`src/rtl/led_driver_pkg.sv`:
```
// Shared LED-driver types: register map, data width and the fade sequencer's state/direction encodings.
package led_driver_pkg;

  localparam int DATA_BITS = 8;

  typedef enum logic [3:0] {
    REG_MODE1   = 4'h0,
    REG_MODE2   = 4'h1,
    REG_PWM0    = 4'h2,
    REG_PWM1    = 4'h3,
    REG_PWM2    = 4'h4,
    REG_PWM3    = 4'h5,
    REG_GRPPWM  = 4'h6,
    REG_GRPFREQ = 4'h7,
    REG_LEDOUT  = 4'h8
  } reg_enum_t;

  typedef enum logic [2:0] {
    FS_IDLE       = 3'd0,
    FS_INIT_SETUP = 3'd1,
    FS_INIT_WEN   = 3'd2,
    FS_WAIT_TICK  = 3'd3,
    FS_CH_SETUP   = 3'd4,
    FS_CH_WEN     = 3'd5
  } fade_state_e;

  localparam logic FADE_DIR_UP   = 1'b0;
  localparam logic FADE_DIR_DOWN = 1'b1;

endpackage

```
`src/rtl/fade_prescaler.sv`:
```
// Divides clk_400K into a one-cycle fade tick while enabled; ticks the sequencer
// could not take yet are held in tick_pending, and several missed ticks collapse into one.
module fade_prescaler #(
  parameter int STEP_DIV = 4000
) (
  input  logic clk_400K,
  input  logic reset,
  input  logic en,
  input  logic clr,
  input  logic consume,
  output logic tick,
  output logic tick_pending
);

  localparam int CW = (STEP_DIV > 1) ? $clog2(STEP_DIV) : 1;

  logic [CW-1:0] cnt_q, cnt_d;
  logic          tick_pending_q, tick_pending_d;

  assign tick         = en && (cnt_q == CW'(STEP_DIV - 1));
  assign tick_pending = tick_pending_q;

  always_comb begin
    cnt_d = cnt_q;
    if (clr || tick) begin
      cnt_d = '0;
    end else if (en) begin
      cnt_d = cnt_q + CW'(1);
    end
    tick_pending_d = (tick_pending_q || tick) && !consume && !clr;
  end

  always_ff @(posedge clk_400K) begin
    if (reset) begin
      cnt_q          <= '0;
      tick_pending_q <= 1'b0;
    end else begin
      cnt_q          <= cnt_d;
      tick_pending_q <= tick_pending_d;
    end
  end

endmodule

```
`src/rtl/led_fade_sequencer.sv`:
```
// Bus master breathing REG_PWM0..NUM_CH-1 with a shared triangle-wave duty; yields the bus to the host between passes.
// LED_FADE_PHASE_EN: channel n is written with duty + n*PHASE (mod 256) instead of duty.
module led_fade_sequencer
  import led_driver_pkg::*;
#(
  parameter int                   STEP_DIV    = 4000,
  parameter int                   NUM_CH      = 4,
  parameter logic [DATA_BITS-1:0] LEDOUT_INIT = 8'hAA
`ifdef LED_FADE_PHASE_EN
  ,
  parameter logic [DATA_BITS-1:0] PHASE       = 8'h40
`endif
) (
  input  logic                 clk_400K,
  input  logic                 reset,
  input  logic                 run,
  input  logic [NUM_CH-1:0]    ch_mask,
  input  logic [DATA_BITS-1:0] step,
  input  logic                 host_req,
  output logic                 host_gnt,
  output logic                 bus_oe,
  output reg_enum_t            bus_addr,
  output logic [DATA_BITS-1:0] bus_data,
  output logic                 bus_w_en,
  output logic                 busy,
  output logic [DATA_BITS-1:0] duty
);

  localparam int                   CH_W     = (NUM_CH > 1) ? $clog2(NUM_CH) : 1;
  localparam logic [DATA_BITS-1:0] DUTY_MAX = '1;

  fade_state_e          state_q, state_d;
  logic [DATA_BITS-1:0] duty_q, duty_d, duty_upd;
  logic                 dir_q, dir_d, dir_upd;
  logic [NUM_CH-1:0]    mask_q, mask_d;
  logic                 run_q, run_d;
  logic                 host_gnt_q, host_gnt_d;
  logic                 tick, tick_pending, start, wait_exit, host_hold, at_boundary;
  logic [CH_W-1:0]      ch_idx;
  logic [DATA_BITS-1:0] ch_data;

  function automatic logic [CH_W-1:0] lowest_set(input logic [NUM_CH-1:0] m);
    lowest_set = '0;
    for (int i = NUM_CH - 1; i >= 0; i--) begin
      if (m[i]) lowest_set = CH_W'(i);
    end
  endfunction

  // mask_q holds the channels still to be written in this pass; the lowest one is next.
  assign ch_idx = lowest_set(mask_q);

`ifdef LED_FADE_PHASE_EN
  assign ch_data = duty_q + DATA_BITS'(ch_idx) * PHASE;
`else
  assign ch_data = duty_q;
`endif

  fade_prescaler #(.STEP_DIV(STEP_DIV)) u_prescaler (
    .clk_400K     (clk_400K),
    .reset        (reset),
    .en           (state_q != FS_IDLE),
    .clr          (start),
    .consume      (wait_exit),
    .tick         (tick),
    .tick_pending (tick_pending)
  );

  // The host can only take the bus where no write is in flight; once granted the FSM freezes.
  assign at_boundary = (state_q == FS_IDLE) || (state_q == FS_WAIT_TICK);
  assign host_gnt_d  = host_req && (host_gnt_q || at_boundary);
  assign host_hold   = host_gnt_q || (host_req && at_boundary);
  assign run_d       = run;

  always_comb begin
    duty_upd = duty_q;
    dir_upd  = dir_q;
    if (dir_q == FADE_DIR_UP) begin
      if (duty_q > DUTY_MAX - step) begin
        duty_upd = DUTY_MAX;
        dir_upd  = FADE_DIR_DOWN;
      end else begin
        duty_upd = duty_q + step;
      end
    end else if (duty_q < step) begin
      duty_upd = '0;
      dir_upd  = FADE_DIR_UP;
    end else begin
      duty_upd = duty_q - step;
    end
  end

  always_comb begin
    state_d   = state_q;
    duty_d    = duty_q;
    dir_d     = dir_q;
    mask_d    = mask_q;
    start     = 1'b0;
    wait_exit = 1'b0;
    if (!host_hold) begin
      case (state_q)
        FS_IDLE: begin
          if (run && !run_q) begin
            state_d = FS_INIT_SETUP;
            start   = 1'b1;
          end
        end
        FS_INIT_SETUP: state_d = FS_INIT_WEN;
        FS_INIT_WEN:   state_d = run ? FS_WAIT_TICK : FS_IDLE;
        FS_WAIT_TICK: begin
          if (!run) begin
            state_d = FS_IDLE;
          end else if (tick || tick_pending) begin
            wait_exit = 1'b1;
            duty_d    = duty_upd;
            dir_d     = dir_upd;
            mask_d    = ch_mask;
            state_d   = (ch_mask != '0) ? FS_CH_SETUP : FS_WAIT_TICK;
          end
        end
        FS_CH_SETUP: state_d = FS_CH_WEN;
        FS_CH_WEN: begin
          mask_d = mask_q & ~(NUM_CH'(1) << ch_idx);
          if (!run)                state_d = FS_IDLE;
          else if (mask_d == '0)   state_d = FS_WAIT_TICK;
          else                     state_d = FS_CH_SETUP;
        end
        default: state_d = FS_IDLE;
      endcase
    end
  end

  always_comb begin
    bus_oe   = 1'b0;
    bus_w_en = 1'b0;
    bus_addr = REG_PWM0;
    bus_data = '0;
    case (state_q)
      FS_INIT_SETUP, FS_INIT_WEN: begin
        bus_oe   = 1'b1;
        bus_w_en = (state_q == FS_INIT_WEN);
        bus_addr = REG_LEDOUT;
        bus_data = LEDOUT_INIT;
      end
      FS_CH_SETUP, FS_CH_WEN: begin
        bus_oe   = 1'b1;
        bus_w_en = (state_q == FS_CH_WEN);
        bus_addr = reg_enum_t'(4'(REG_PWM0) + 4'(ch_idx));
        bus_data = ch_data;
      end
      default: ;
    endcase
  end

  assign busy     = (state_q != FS_IDLE);
  assign host_gnt = host_gnt_q;
  assign duty     = duty_q;

  always_ff @(posedge clk_400K) begin
    if (reset) begin
      state_q    <= FS_IDLE;
      duty_q     <= '0;
      dir_q      <= FADE_DIR_UP;
      mask_q     <= '0;
      run_q      <= 1'b0;
      host_gnt_q <= 1'b0;
    end else begin
      state_q    <= state_d;
      duty_q     <= duty_d;
      dir_q      <= dir_d;
      mask_q     <= mask_d;
      run_q      <= run_d;
      host_gnt_q <= host_gnt_d;
    end
  end

endmodule
```
`config.mk`:
```
export PLATFORM = ihp-sg13g2
export DESIGN_NAME = led_fade_sequencer
export DESIGN_NICKNAME = d
export VERILOG_FILES = /design/src/rtl/led_driver_pkg.sv /design/src/rtl/fade_prescaler.sv /design/src/rtl/led_fade_sequencer.sv
export SDC_FILE = /design/constraint.sdc
export NUM_CORES = 1
export LEC_CHECK = 0
export CAP_MARGIN = 20
export CORE_MARGIN = 20
export CORE_UTILIZATION = 35
export CTS_CLUSTER_DIAMETER = 100
export CTS_CLUSTER_SIZE = 6
export DETAILED_ROUTE_END_ITERATION = 16
export DONT_BUFFER_PORTS = 1
export PLACE_DENSITY_LB_ADDON = 0.12
export SLEW_MARGIN = 30
export SYNTH_ARGS = -nofsm -noshare
export SYNTH_HDL_FRONTEND = slang
export SYNTH_SLANG_ARGS = --single-unit
```
`constraint.sdc`:
```
create_clock -name clk_400K -period 1.7 [get_ports clk_400K]
set_input_delay 0 -clock clk_400K [delete_from_list [all_inputs] [get_ports clk_400K]]
set_output_delay 0 -clock clk_400K [all_outputs]
set_load 0.01 [all_outputs]
```
# [After elaboration in Yosys (flattened, before gate mapping)]
# Index checks and enable logic that the tools add are counted.
[word_totals] reg_bits=31 input_bits=16 word_cells=87
[op_classes] addsub=5 magnitude_cmp=2 n_eq_ne=10 shift=1 n_mux=32 bitwise_logic=3 n_reduce_logical=26
[ops] op="8-bit 2-to-1 mux" n=3
[ops] op="3-bit 2-to-1 mux" n=6
[ops] op="3-bit case mux with 6 select lines" n=1
[ops] op="4-bit case mux with 2 select lines" n=2
[ops] op="8-bit case mux with 2 select lines" n=1
[ops] op="12-bit by 1-bit adder with 12-bit output, second input constant" n=1
[ops] op="12-bit equality test, second input constant" n=1
[ops] op="1-bit 2-to-1 mux" n=11
[ops] op="2-bit 2-to-1 mux" n=5
[ops] op="8-bit adder" n=1
[ops] op="8-bit > comparator" n=1
[ops] op="8-bit < comparator" n=1
[ops] op="4-bit 2-to-1 mux" n=2
[ops] op="4-bit AND reduction" n=2
[ops] op="8-bit subtractor" n=1
[ops] op="8-bit subtractor, first input constant" n=1
[ops] op="3-bit by 2-bit equality test with 1-bit output, second input constant" n=2
[ops] op="3-bit equality test, second input constant" n=2
[ops] op="1-bit logical AND" n=6
[ops] op="2-bit OR reduction" n=3
[ops] op="1-bit logical OR" n=5
[ops] op="4-bit bitwise AND" n=1
[ops] op="4-bit logical NOT" n=1
[ops] op="2-bit by 1-bit != test with 1-bit output, second input constant" n=2
[ops] op="15 further kinds" n=17

# [Depth between registers and ports, before layout]
# Gate-level depths: netlist of the first run.
[logic_depth] depth_word=11 depth_mapped=10 ltp_nobuf=8

# [Modules after synthesis]
# From an unflattened synthesis of the first run, not the netlist that was laid out.
[hier_totals] hier_cells=331 hier_area_um2=4490.3
[by_module_without_submodules] module="led_fade_sequencer" n_inst=1 cells_each=261 area_per_inst_um2=3276.5
[by_module_without_submodules] module="fade_prescaler" n_inst=1 cells_each=70 area_per_inst_um2=1213.8

# [Least setup slack after synthesis of the first run]
# Ideal clock, no wire load.
[synth_timing] path_kind="register to register" from="register duty_q[0] (netlist: duty[0])" to="register duty_q[0] (netlist: duty[0])" setup_time_ns=0.121 arrival_ns=1.235 required_time_ns=1.579 setup_slack_ns=0.343 path_stages_with_launch=10 path_buffers=1 synth_period_minus_slack_ns=1.357 path_cell_list="dfrbpq_1 buf_8 a21oi_1 a221oi_1 nand3_1 nand3_1 o21ai_1 or2_1 a21o_1 nand3_1"
[synth_between] elab_chain_cells=3 elab_cells_between_ends=7 cone_classes="add/sub: 2; order compare: 2; mux: 3"
[synth_rtl] element="start: declaration" line_no="led_fade_sequencer.sv:33" source="logic [DATA_BITS-1:0] duty_q, duty_d, duty_upd;"
[synth_rtl] element="start signal: assignment" line_no="led_fade_sequencer.sv:168" source="duty_q <= duty_d;"
[synth_rtl] element="8-bit adder, or another cell as far along" line_no="led_fade_sequencer.sv:82" source="duty_upd = duty_q + step;"
[synth_rtl] element="8-bit 2-to-1 mux (on tied branches)" line_no="led_fade_sequencer.sv:78, led_fade_sequencer.sv:84"
[synth_rtl] element="8-bit 2-to-1 mux (*)" line_no="led_fade_sequencer.sv:77" source="if (dir_q == FADE_DIR_UP) begin"
# Mark *: on every way between the ends. The rest lies on a longest branch, timed or not.
# A chain may end at the register's enable or synchronous reset.

# [Final worst setup path of the first run]
[layout_timing] from="register duty_q[2] (netlist: duty[2])" to="register duty_q[0] (netlist: duty[0])"
[layout_between] elab_chain_cells=3 elab_cells_between_ends=5 cone_classes="order compare: 2; mux: 3"
[layout_rtl] element="8-bit > comparator / 8-bit < comparator (equally long branches)" line_no="led_fade_sequencer.sv:78, led_fade_sequencer.sv:84"
[layout_rtl] element="8-bit 2-to-1 mux (on tied branches)" line_no="led_fade_sequencer.sv:78, led_fade_sequencer.sv:84"
[layout_rtl] element="8-bit 2-to-1 mux (*)" line_no="led_fade_sequencer.sv:77"
# Marked as above.

==> impl_metrics.json, run 1 <==
{
  "status": "complete, no violations",
  "htree_levels": 3,
  "period_minus_slack_ps": 1590,
  "setup_slack_ps": 108,
  "p_int_mw": 1.27,
  "p_leak_nw": 481,
  "dp_slack_ps": 147,
  "viasPerCell": 6.02,
  "numCtsBuffers": 9,
  "p_switching_mw": 0.291,
  "taps": 0,
  "ioPinCount": 40,
  "post-route-period-util_pct": 93.6,
  "synthCells": 348,
  "antennaDiodeCount": 0,
  "clockBufferDepth": 2,
  "drive_gt1_share_pct": 6.97,
  "crit_arrival_ps": 1680,
  "min_from": "step[1]",
  "drtIter0Drc": 146,
  "dp_cells": 377,
  "grt_pass1_vias": 2486,
  "r2r_slack_ps": 110,
  "initial_core_util_pct": 37.1,
  "setup.worst_path.start_class": "flip-flop",
  "grt_setup_unrepaired": "false",
  "final-setup-viol-count": 0,
  "grt_overflow_total": 0,
  "holdPathEnd": "duty[1]",
  "swShare_pct": 18.7,
  "die_h_um": 156,
  "fmax_ghz": 0.628,
  "drv_fanout": 0,
  "drc_errors": 0,
  "dr.pass1.iters": 4,
  "worstReg2RegEnd": "duty[0]",
  "top_layer": "Metal4",
  "core-area_um2": 12700,
  "dieArea_um2": 24300,
  "vdd_ir_drop_max_mv": 3.73,
  "critical_path.cell_chain": "buf_2 -> nand2_1 -> a221oi_1 -> nand3_1 -> nand3_1 -> o21ai_1 -> buf_2 -> or2_1 -> a21o_1 -> nand3_1",
  "relSlewSlack_pct": 84.5,
  "ant_nets": 0,
  "holdPathStages": 4,
  "die_x_um": 156,
  "clk_pin_slew_ps": 40,
  "p_per_area_nw_per_um2": 302,
  "clock_sinks": 31,
  "criticalPathCategory": "flip-flop to flip-flop",
  "io_buffer_count": 0,
  "seq_power_share_pct": 65.1,
  "slew_violations": 0,
  "ys_seq_area_share_pct": 32.3,
  "grt_usage_pct": 5.76,
  "fin_cells": 402,
  "syn_avg_cell_area_um2": 13.5,
  "critical_path.most_common_cell": "nand3_1",
  "p_comb_share_pct": 11.0,
  "clock_latency_ps": 220,
  "r2r_start": "duty[2]",
  "antenna_found_initial": 0,
  "fillers": 844,
  "syn_to_final_growth_pct": 9.83,
  "rr_worst_depth": 10,
  "holdCritPathClass": "input pin to flip-flop",
  "wl_um": 10100,
  "via_count": 2420,
  "ys_ff_latch": 31,
  "dp_hpwl_um": 7700,
  "root_buffer": "buf_4",
  "wl_per_cell_um": 25.2,
  "routed-wl-metal4_um": 119,
  "wl_metal2_um": 5120,
  "required_ps": 1790,
  "cts_tree": "built",
  "hold_viol_final": 0,
  "grt_max_degree": 20,
  "cp_max_fo": 7,
  "route.metal3.wl_um": 4880,
  "maxCapViolCount": 0,
  "yosysWarnings": 1,
  "clockPowerShare_pct": 23.9,
  "synth_area_um2": 4700,
  "max_stage_delay_ps": 300,
  "globalplace.congestion": 0.517,
  "final.setup.tns_ps": 0,
  "synth_cell_type_count": 37,
  "nNetsFinal": 419,
  "slowest_stage": "a221oi_1",
  "worstMarginPinSlew_ps": 388,
  "rows": 29,
  "fin_skew_ps": 6.67,
  "end_kind": "flip-flop",
  "grt_pass1_wl_um": 15800
}
-- worst max-delay path: cells and delay by family, from the launching register on --
| kind | cells | cell delay, ps |
|---|---|---|
| flip-flops | 1 | 250 |
| AO/OA/AOI/OAI | 3 | 490 |
| AND/OR/NAND/NOR | 5 | 500 |
| buffers and inverters | 2 | 230 |
-- Yosys cell counts --
cell      count  area share (%)
a21oi_2       1            0.31
nand2_1      27             4.2
buf_4         2            0.62
or3_1         3            0.81
o21ai_1      25             4.8
nand2b_1     14             2.7
nor4_1        7             1.6
or4_1         1            0.31
inv_2         1            0.15
buf_1         5            0.77
nor2b_1       9             1.7
a21o_1       13             3.5
and3_1        2            0.54
and3_2        3            0.81
xnor2_1      11             3.4
nor4_2        4             1.9
a21oi_1      19             3.7
tiehi         1            0.15
and4_1        1            0.31
inv_1        16             1.9
nand2_2       1            0.23
nand4_1       6             1.4
mux2_1        1            0.39
or2_1         7             1.3
nor2_2        1            0.23
xor2_1       20             6.2
nor2_1       46             7.1
nand3_1      15             2.9
nand3b_1      2            0.54
a22oi_1       9             2.1
buf_8         4             2.0
nor3_1       14             2.7
dfrbpq_1     31              32
nor3_2        4             1.4
buf_2         8             1.5
and2_1        6             1.2
a221oi_1      8             2.5
-- area by class of cell --
cell class	count	area, µm²	share of cell area, %
Clock inverter	1	5.44	0.105
Sequential cell	31	1520	29.4
Clock buffer	9	131	2.53
Inverter	17	94.3	1.83
Tie cell	31	225	4.35
Timing Repair Buffer	33	334	6.46
Multi-Input combinational cell	280	2860	55.3
-- routing by layer --
| metal | GRT usage (%) | vias to the layer above |
|---|---|---|
| Metal1 | - | 1307 |
| Metal5 | 0 | - |
| Metal2 | 13.6 | 1094 |
| Metal4 | 0 | 0 |
| Metal3 | 9.84 | 19 |
-- flip-flops by register name, summed over array words and instances (netlist names) --
name	flops
dir_q	1
duty	8
host_gnt	1
mask_q	4
run_q	1
state_q	3
u_prescaler.cnt_q	12
u_prescaler.tick_pending	1
-- worst max path at each step --
stage	startpoint	to	slack, ps
CTS	duty[2]	duty[0]	120
detailed placement	duty[2]	duty[0]	150
floorplan	duty[0]	duty[0]	340
finish	duty[2]	duty[0]	110
global placement	duty[2]	duty[0]	130
global route	duty[0]	duty[0]	8
-- stage by stage --
stage | util [%] | total power, mW | hold WS (ps) | cell area (µm²)
2_1_floorplan | - | 1.16 | 87.5 | 4920
3_3_place_gp | 38.0 | 1.17 | 64.1 | 4820
3_5_place_dp | 38.0 | 1.17 | 68.2 | 4820
4_1_cts | 40.4 | 1.57 | 42.9 | 5120
5_1_grt | 40.7 | 1.62 | 46.3 | 5170
6_report | 40.7 | 1.56 | 59.9 | 5170
-- placed cells by master (no fill, tap or decap), types with 10 or more instances in the layout --
| cell | n |
|---|---|
| buf_1 | 21 |
| o21ai_1 | 25 |
| xnor2_1 | 11 |
| a21oi_1 | 19 |
| nand2_1 | 27 |
| xor2_1 | 20 |
| dlygate4sd3_1 | 10 |
| a21o_1 | 13 |
| inv_1 | 17 |
| nor2_1 | 46 |
| nor3_1 | 14 |
| nand3_1 | 15 |
| nand2b_1 | 13 |
| dfrbpq_1 | 30 |
| tiehi | 31 |
-- repair_timing --
| item | CTS | global route |
|---|---|---|
| setup buffers | 0 | 2 |
| hold endpoints to repair | 18 | 0 |
| setup endpoints to repair | 0 | 2 |
| resized for setup | 0 | 2 |
| hold buffers | 10 | 0 |
-- power groups by stage --
stage               registers, mW  clock network (mW)  logic (mW)
finish                       1.01               0.373       0.171
global route                 1.01               0.417       0.190
CTS                          1.01               0.390       0.169
detailed placement           1.03                   0       0.149
global placement             1.03                   0       0.149
floorplan                    1.02                   0       0.141
-- logic make-up after synthesis --
group,synth area share (%)
multiplexers,0.386
flip-flops,32.3
XOR/XNOR,9.56
other,0.154
AO/OA/AOI/OAI,16.8
buffers and inverters,6.94
AND/OR/NAND/NOR,33.8
No activity file was read; power rests on OpenSTA's default activity.
==> run 2: changes to the inputs <==
CTS_CLUSTER_SIZE = 5   (was 6)
MAX_ROUTING_LAYER = Metal4   (was unset)
==> run 2 against run 1 <==
  * Utilization hardly changed
  * Register-to-register slack barely moved
  * Non-clock buffer count did not move
  * Combinational power about the same
  * Final cell count unchanged
  * Fmax up 0.92%
  * Critical endpoint unchanged
  * Clock skew is 1.8 ps lower
  * Wire length grew 0.24%
  * Sequential power barely moved
  * Sequential share of layout area hardly changed
==> impl_metrics.json, run 2 (synthesis gave the netlist of run 1 again) <==
{
  "clock_sinks": 31,
  "rr_worst_depth": 10,
  "wl_um": 10100,
  "worstReg2RegEnd": "duty[0]",
  "grt_overflow_total": 0,
  "slowest_stage": "a221oi_1",
  "htree_levels": 3,
  "viasPerCell": 6.09,
  "grt_pass1_vias": 2506,
  "drtIter0Drc": 136,
  "numCtsBuffers": 9,
  "maxCapViolCount": 0,
  "vdd_ir_drop_max_mv": 3.73,
  "globalplace.congestion": 0.639,
  "ant_nets": 0,
  "ioPinCount": 40,
  "dp_slack_ps": 147,
  "initial_core_util_pct": 37.1,
  "dieArea_um2": 24300,
  "die_h_um": 156,
  "dp_hpwl_um": 7700,
  "setup.worst_path.start_class": "flip-flop",
  "drc_errors": 0,
  "cp_max_fo": 7,
  "grt_pass1_wl_um": 15800,
  "via_count": 2450,
  "taps": 0,
  "largest_reg_flops": 12,
  "r2r_slack_ps": 120,
  "r2r_start": "duty[2]",
  "p_per_area_nw_per_um2": 302,
  "criticalPathCategory": "flip-flop to flip-flop",
  "core-area_um2": 12700,
  "hold_viol_final": 0,
  "end_kind": "flip-flop",
  "slew_violations": 0,
  "crit_arrival_ps": 1670,
  "nNetsFinal": 419,
  "regMostFlops": "u_prescaler.cnt_q",
  "required_ps": 1800,
  "final_cell_mix": "nor2_1, tiehi, dfrbpq_1",
  "critPathBufInv": 2,
  "clk_pin_slew_ps": 40,
  "dr.pass1.iters": 4,
  "antennaDiodeCount": 0,
  "drv_fanout": 0,
  "io_buffer_count": 0,
  "clockBufferDepth": 2,
  "antenna_found_initial": 0,
  "p_leak_nw": 481,
  "grt_max_degree": 20,
  "fmax_ghz": 0.634,
  "drive_gt1_share_pct": 6.72,
  "holdWs_ps": 54.0,
  "rows": 29,
  "final.setup.tns_ps": 0,
  "die_x_um": 156,
  "critical_path.cell_chain": "buf_2 -> nand2_1 -> a221oi_1 -> nand3_1 -> nand3_1 -> o21ai_1 -> buf_2 -> or2_1 -> a21o_1 -> nand3_1",
  "holdPathStages": 3,
  "post-route-period-util_pct": 92.8,
  "final-setup-viol-count": 0,
  "wl_per_cell_um": 25.2,
  "syn_to_final_growth_pct": 9.72,
  "period_minus_slack_ps": 1580,
  "critical_path.most_common_cell": "nand3_1",
  "cts_tree": "built",
  "setup_slack_ps": 123,
  "holdCritPathClass": "input pin to flip-flop",
  "holdPathEnd": "duty[0]",
  "relSlewSlack_pct": 85.0,
  "total_power_mw": 1.56,
  "clock_latency_ps": 220,
  "grt_setup_unrepaired": "false",
  "min_from": "reset",
  "fin_skew_ps": 4.89,
  "worstMarginPinSlew_ps": 375,
  "root_buffer": "buf_4",
  "max_stage_delay_ps": 290,
  "layout_commonest_cell": "nor2_1",
  "status": "complete, no violations",
  "grt_usage_pct": 8.01,
  "crit_family": "simple AND/OR/NAND/NOR gates"
}
[run 2: layout make-up]
type                       instances  area, µm²
clock inverter                     1       5.44
inverter                          17       94.3
sequential                        31       1520
tie                               31        225
fill                             844       7520
multi-input combinational        280       2850
timing repair buffer              33        334
clock buffer                       9        131
[run 2: what timing repair did]
item | CTS | global route
endpoints found under the setup margin | 0 | 2
endpoints found under the hold margin | 18 | 0
hold buffers | 10 | 0
resized for setup | 0 | 1
setup buffers | 0 | 2
[run 2: worst max-delay path by stage]
stage / start / to / slack [ps] / depth (start not counted)
after CTS: duty[2] / duty[0] / 120 / 9
final: duty[2] / duty[0] / 120 / 10
after detailed placement: duty[2] / duty[0] / 150 / 9
after global placement: duty[2] / duty[0] / 130 / 9
after global routing: duty[0] / duty[0] / 8 / 8
after floorplan: duty[0] / duty[0] / 340 / 9
[run 2: worst min-delay path, delay by kind of cell]
kind             cells  cell delay, ps
and+or+nand+nor      3             220
[run 2: layer usage]
layer	up-vias	routed length, µm	GRT usage [%]
Metal1	1307	-	-
Metal2	1111	5050	13.6
Metal3	32	4910	9.84
Metal4	0	188	0
Metal5	-	0	-
[run 2: power breakdown]
group / internal (mW) / switching [mW]
combinational: 0.0688 / 0.101
sequential: 1.00 / 0.0119
clock: 0.195 / 0.180
[run 2: through the flow]
stage / std cells / instance area [µm²] / util, %
after floorplan: 378 / 4920 / -
after global placement: 377 / 4820 / 38.0
after detailed placement: 377 / 4820 / 38.0
after CTS: 397 / 5120 / 40.4
after global routing: 402 / 5160 / 40.7
final: 402 / 5160 / 40.7
==> run 3: changes to the inputs <==
CORE_MARGIN = unset   (was 20)
==> run 3 against run 2 <==
  * Critical path depth decreased by 2
  * Largest power group unchanged
  * Via count grew 2.7%
  * Register-to-register slack gained 30 ps
  * First-iteration DRC count fell by 2.2%
  * Utilization shrank 0.73 points
  * Final cell count grew 1.2%
  * Design area rose by 1.6%
  * Sequential power barely moved
  * Power grew 0.52%
  * Non-clock buffer count is 5 higher
  * Highest routed layer unchanged
==> impl_metrics.json, run 3 (synthesis gave the netlist of run 1 again) <==
{
  "status": "complete, no violations",
  "die_h_um": 151,
  "drive_gt1_share_pct": 7.13,
  "fmax_ghz": 0.645,
  "dp_hpwl_um": 7760,
  "dieArea_um2": 22800,
  "vdd_ir_drop_max_mv": 3.66,
  "drtIter0Drc": 133,
  "rr_worst_depth": 8,
  "grt_max_degree": 20,
  "worstMarginPinSlew_ps": 393,
  "final-setup-viol-count": 0,
  "holdPathStages": 3,
  "clockBufferDepth": 2,
  "slew_violations": 0,
  "taps": 0,
  "wl_um": 10400,
  "numCtsBuffers": 9,
  "via_count": 2517,
  "largest_reg_flops": 12,
  "nNetsFinal": 424,
  "final_cell_mix": "nor2_1, tiehi, dfrbpq_1",
  "drc_errors": 0,
  "grt_overflow_total": 0,
  "drv_fanout": 0,
  "p_leak_nw": 507,
  "end_kind": "flip-flop",
  "die_x_um": 151,
  "ant_nets": 0,
  "hold_viol_final": 0,
  "setup.worst_path.start_class": "flip-flop",
  "antenna_found_initial": 0,
  "viasPerCell": 6.18,
  "clk_pin_slew_ps": 40,
  "cts_tree": "built",
  "grt_pass1_vias": 2567,
  "clock_sinks": 31,
  "wl_per_cell_um": 25.5,
  "dr.pass1.iters": 4,
  "initial_core_util_pct": 35.9,
  "final.setup.tns_ps": 0,
  "criticalPathCategory": "flip-flop to flip-flop",
  "antennaDiodeCount": 0,
  "root_buffer": "buf_4",
  "rows": 30,
  "maxCapViolCount": 0,
  "required_ps": 1790,
  "holdCritPathClass": "input pin to flip-flop",
  "grt_pass1_wl_um": 16300,
  "grt_setup_unrepaired": "false",
  "relSlewSlack_pct": 84.3,
  "p_per_area_nw_per_um2": 299,
  "layout_commonest_cell": "nor2_1",
  "total_power_mw": 1.57,
  "core-area_um2": 13100,
  "clock_latency_ps": 220,
  "post-route-period-util_pct": 91.2,
  "regMostFlops": "u_prescaler.cnt_q",
  "ioPinCount": 40,
  "period_minus_slack_ps": 1550,
  "io_buffer_count": 0,
  "grt_usage_pct": 8.85,
  "syn_to_final_growth_pct": 11.5,
  "crit_arrival_ps": 1640,
  "globalplace.congestion": 0.645,
  "fin_skew_ps": 6.71,
  "cp_max_fo": 7,
  "htree_levels": 3,
  "fillers": 844
}
[run 3: report_power, final]
part | switching (mW) | total, mW | internal (mW)
logic | 0.105 | 0.175 | 0.0704
registers | 0.0101 | 1.01 | 1.00
clock network | 0.184 | 0.380 | 0.195
[run 3: final timing paths]
| kind | endpoint | from | slack, ps |
|---|---|---|---|
| setup / recovery | duty[6] | duty[0] | 150 |
| hold / removal | duty[0] | reset | 40 |
| setup reg to reg | duty[6] | duty[0] | 150 |
| hold reg to reg | u_prescaler.cnt_q[11] | u_prescaler.cnt_q[11] | 320 |
[run 3: layer usage]
metal | track usage, % | vias up | wire length [µm]
Metal1 | - | 1316 | -
Metal2 | 14.2 | 1145 | 4990
Metal3 | 11.6 | 56 | 5050
Metal4 | 0 | 0 | 323
Metal5 | - | - | 0
[run 3: repair_timing]
action | CTS | global route
setup buffers | 0 | 3
hold endpoints to repair | 18 | 0
gates resized for setup | 0 | 3
hold buffers | 11 | 0
endpoints found under the setup margin | 0 | 4
[run 3: critical path: stages (launching register included)]
cell	delay, ps
dfrbpq_1	240
nand3b_1	190
and3_2	170
nor3_2	150
nor4_2	90
nor4_2	210
nor3_2	120
a221oi_1	180
nor3_1	70
[run 3: area by class of cell]
| cell class | instances | area [µm²] | share of cell area [%] |
|---|---|---|---|
| repair buffers | 38 | 394 | 7.51 |
| multi-input cells | 280 | 2870 | 54.8 |
| tie cells | 31 | 225 | 4.29 |
| clock inverters | 1 | 5.44 | 0.104 |
| inverters | 17 | 94.3 | 1.80 |
| flip-flops and latches | 31 | 1520 | 29.0 |
| clock buffers | 9 | 131 | 2.49 |
[run 3: through the flow]
| step | hold WS (ps) | instances | worst slack [ps] | instance area [µm²] | utilization [%] |
|---|---|---|---|---|---|
| after CTS | 23.0 | 401 | 86.9 | 5170 | 39.4 |
| after detailed placement | 64.5 | 380 | 116 | 4860 | 37.0 |
| after floorplan | 87.5 | 378 | 343 | 4920 | - |
| after global placement | 61.4 | 380 | 111 | 4860 | 37.0 |
| after global routing | 22.1 | 407 | 10.4 | 5240 | 40.0 |
| final | 35.7 | 407 | 150 | 5240 | 40.0 |
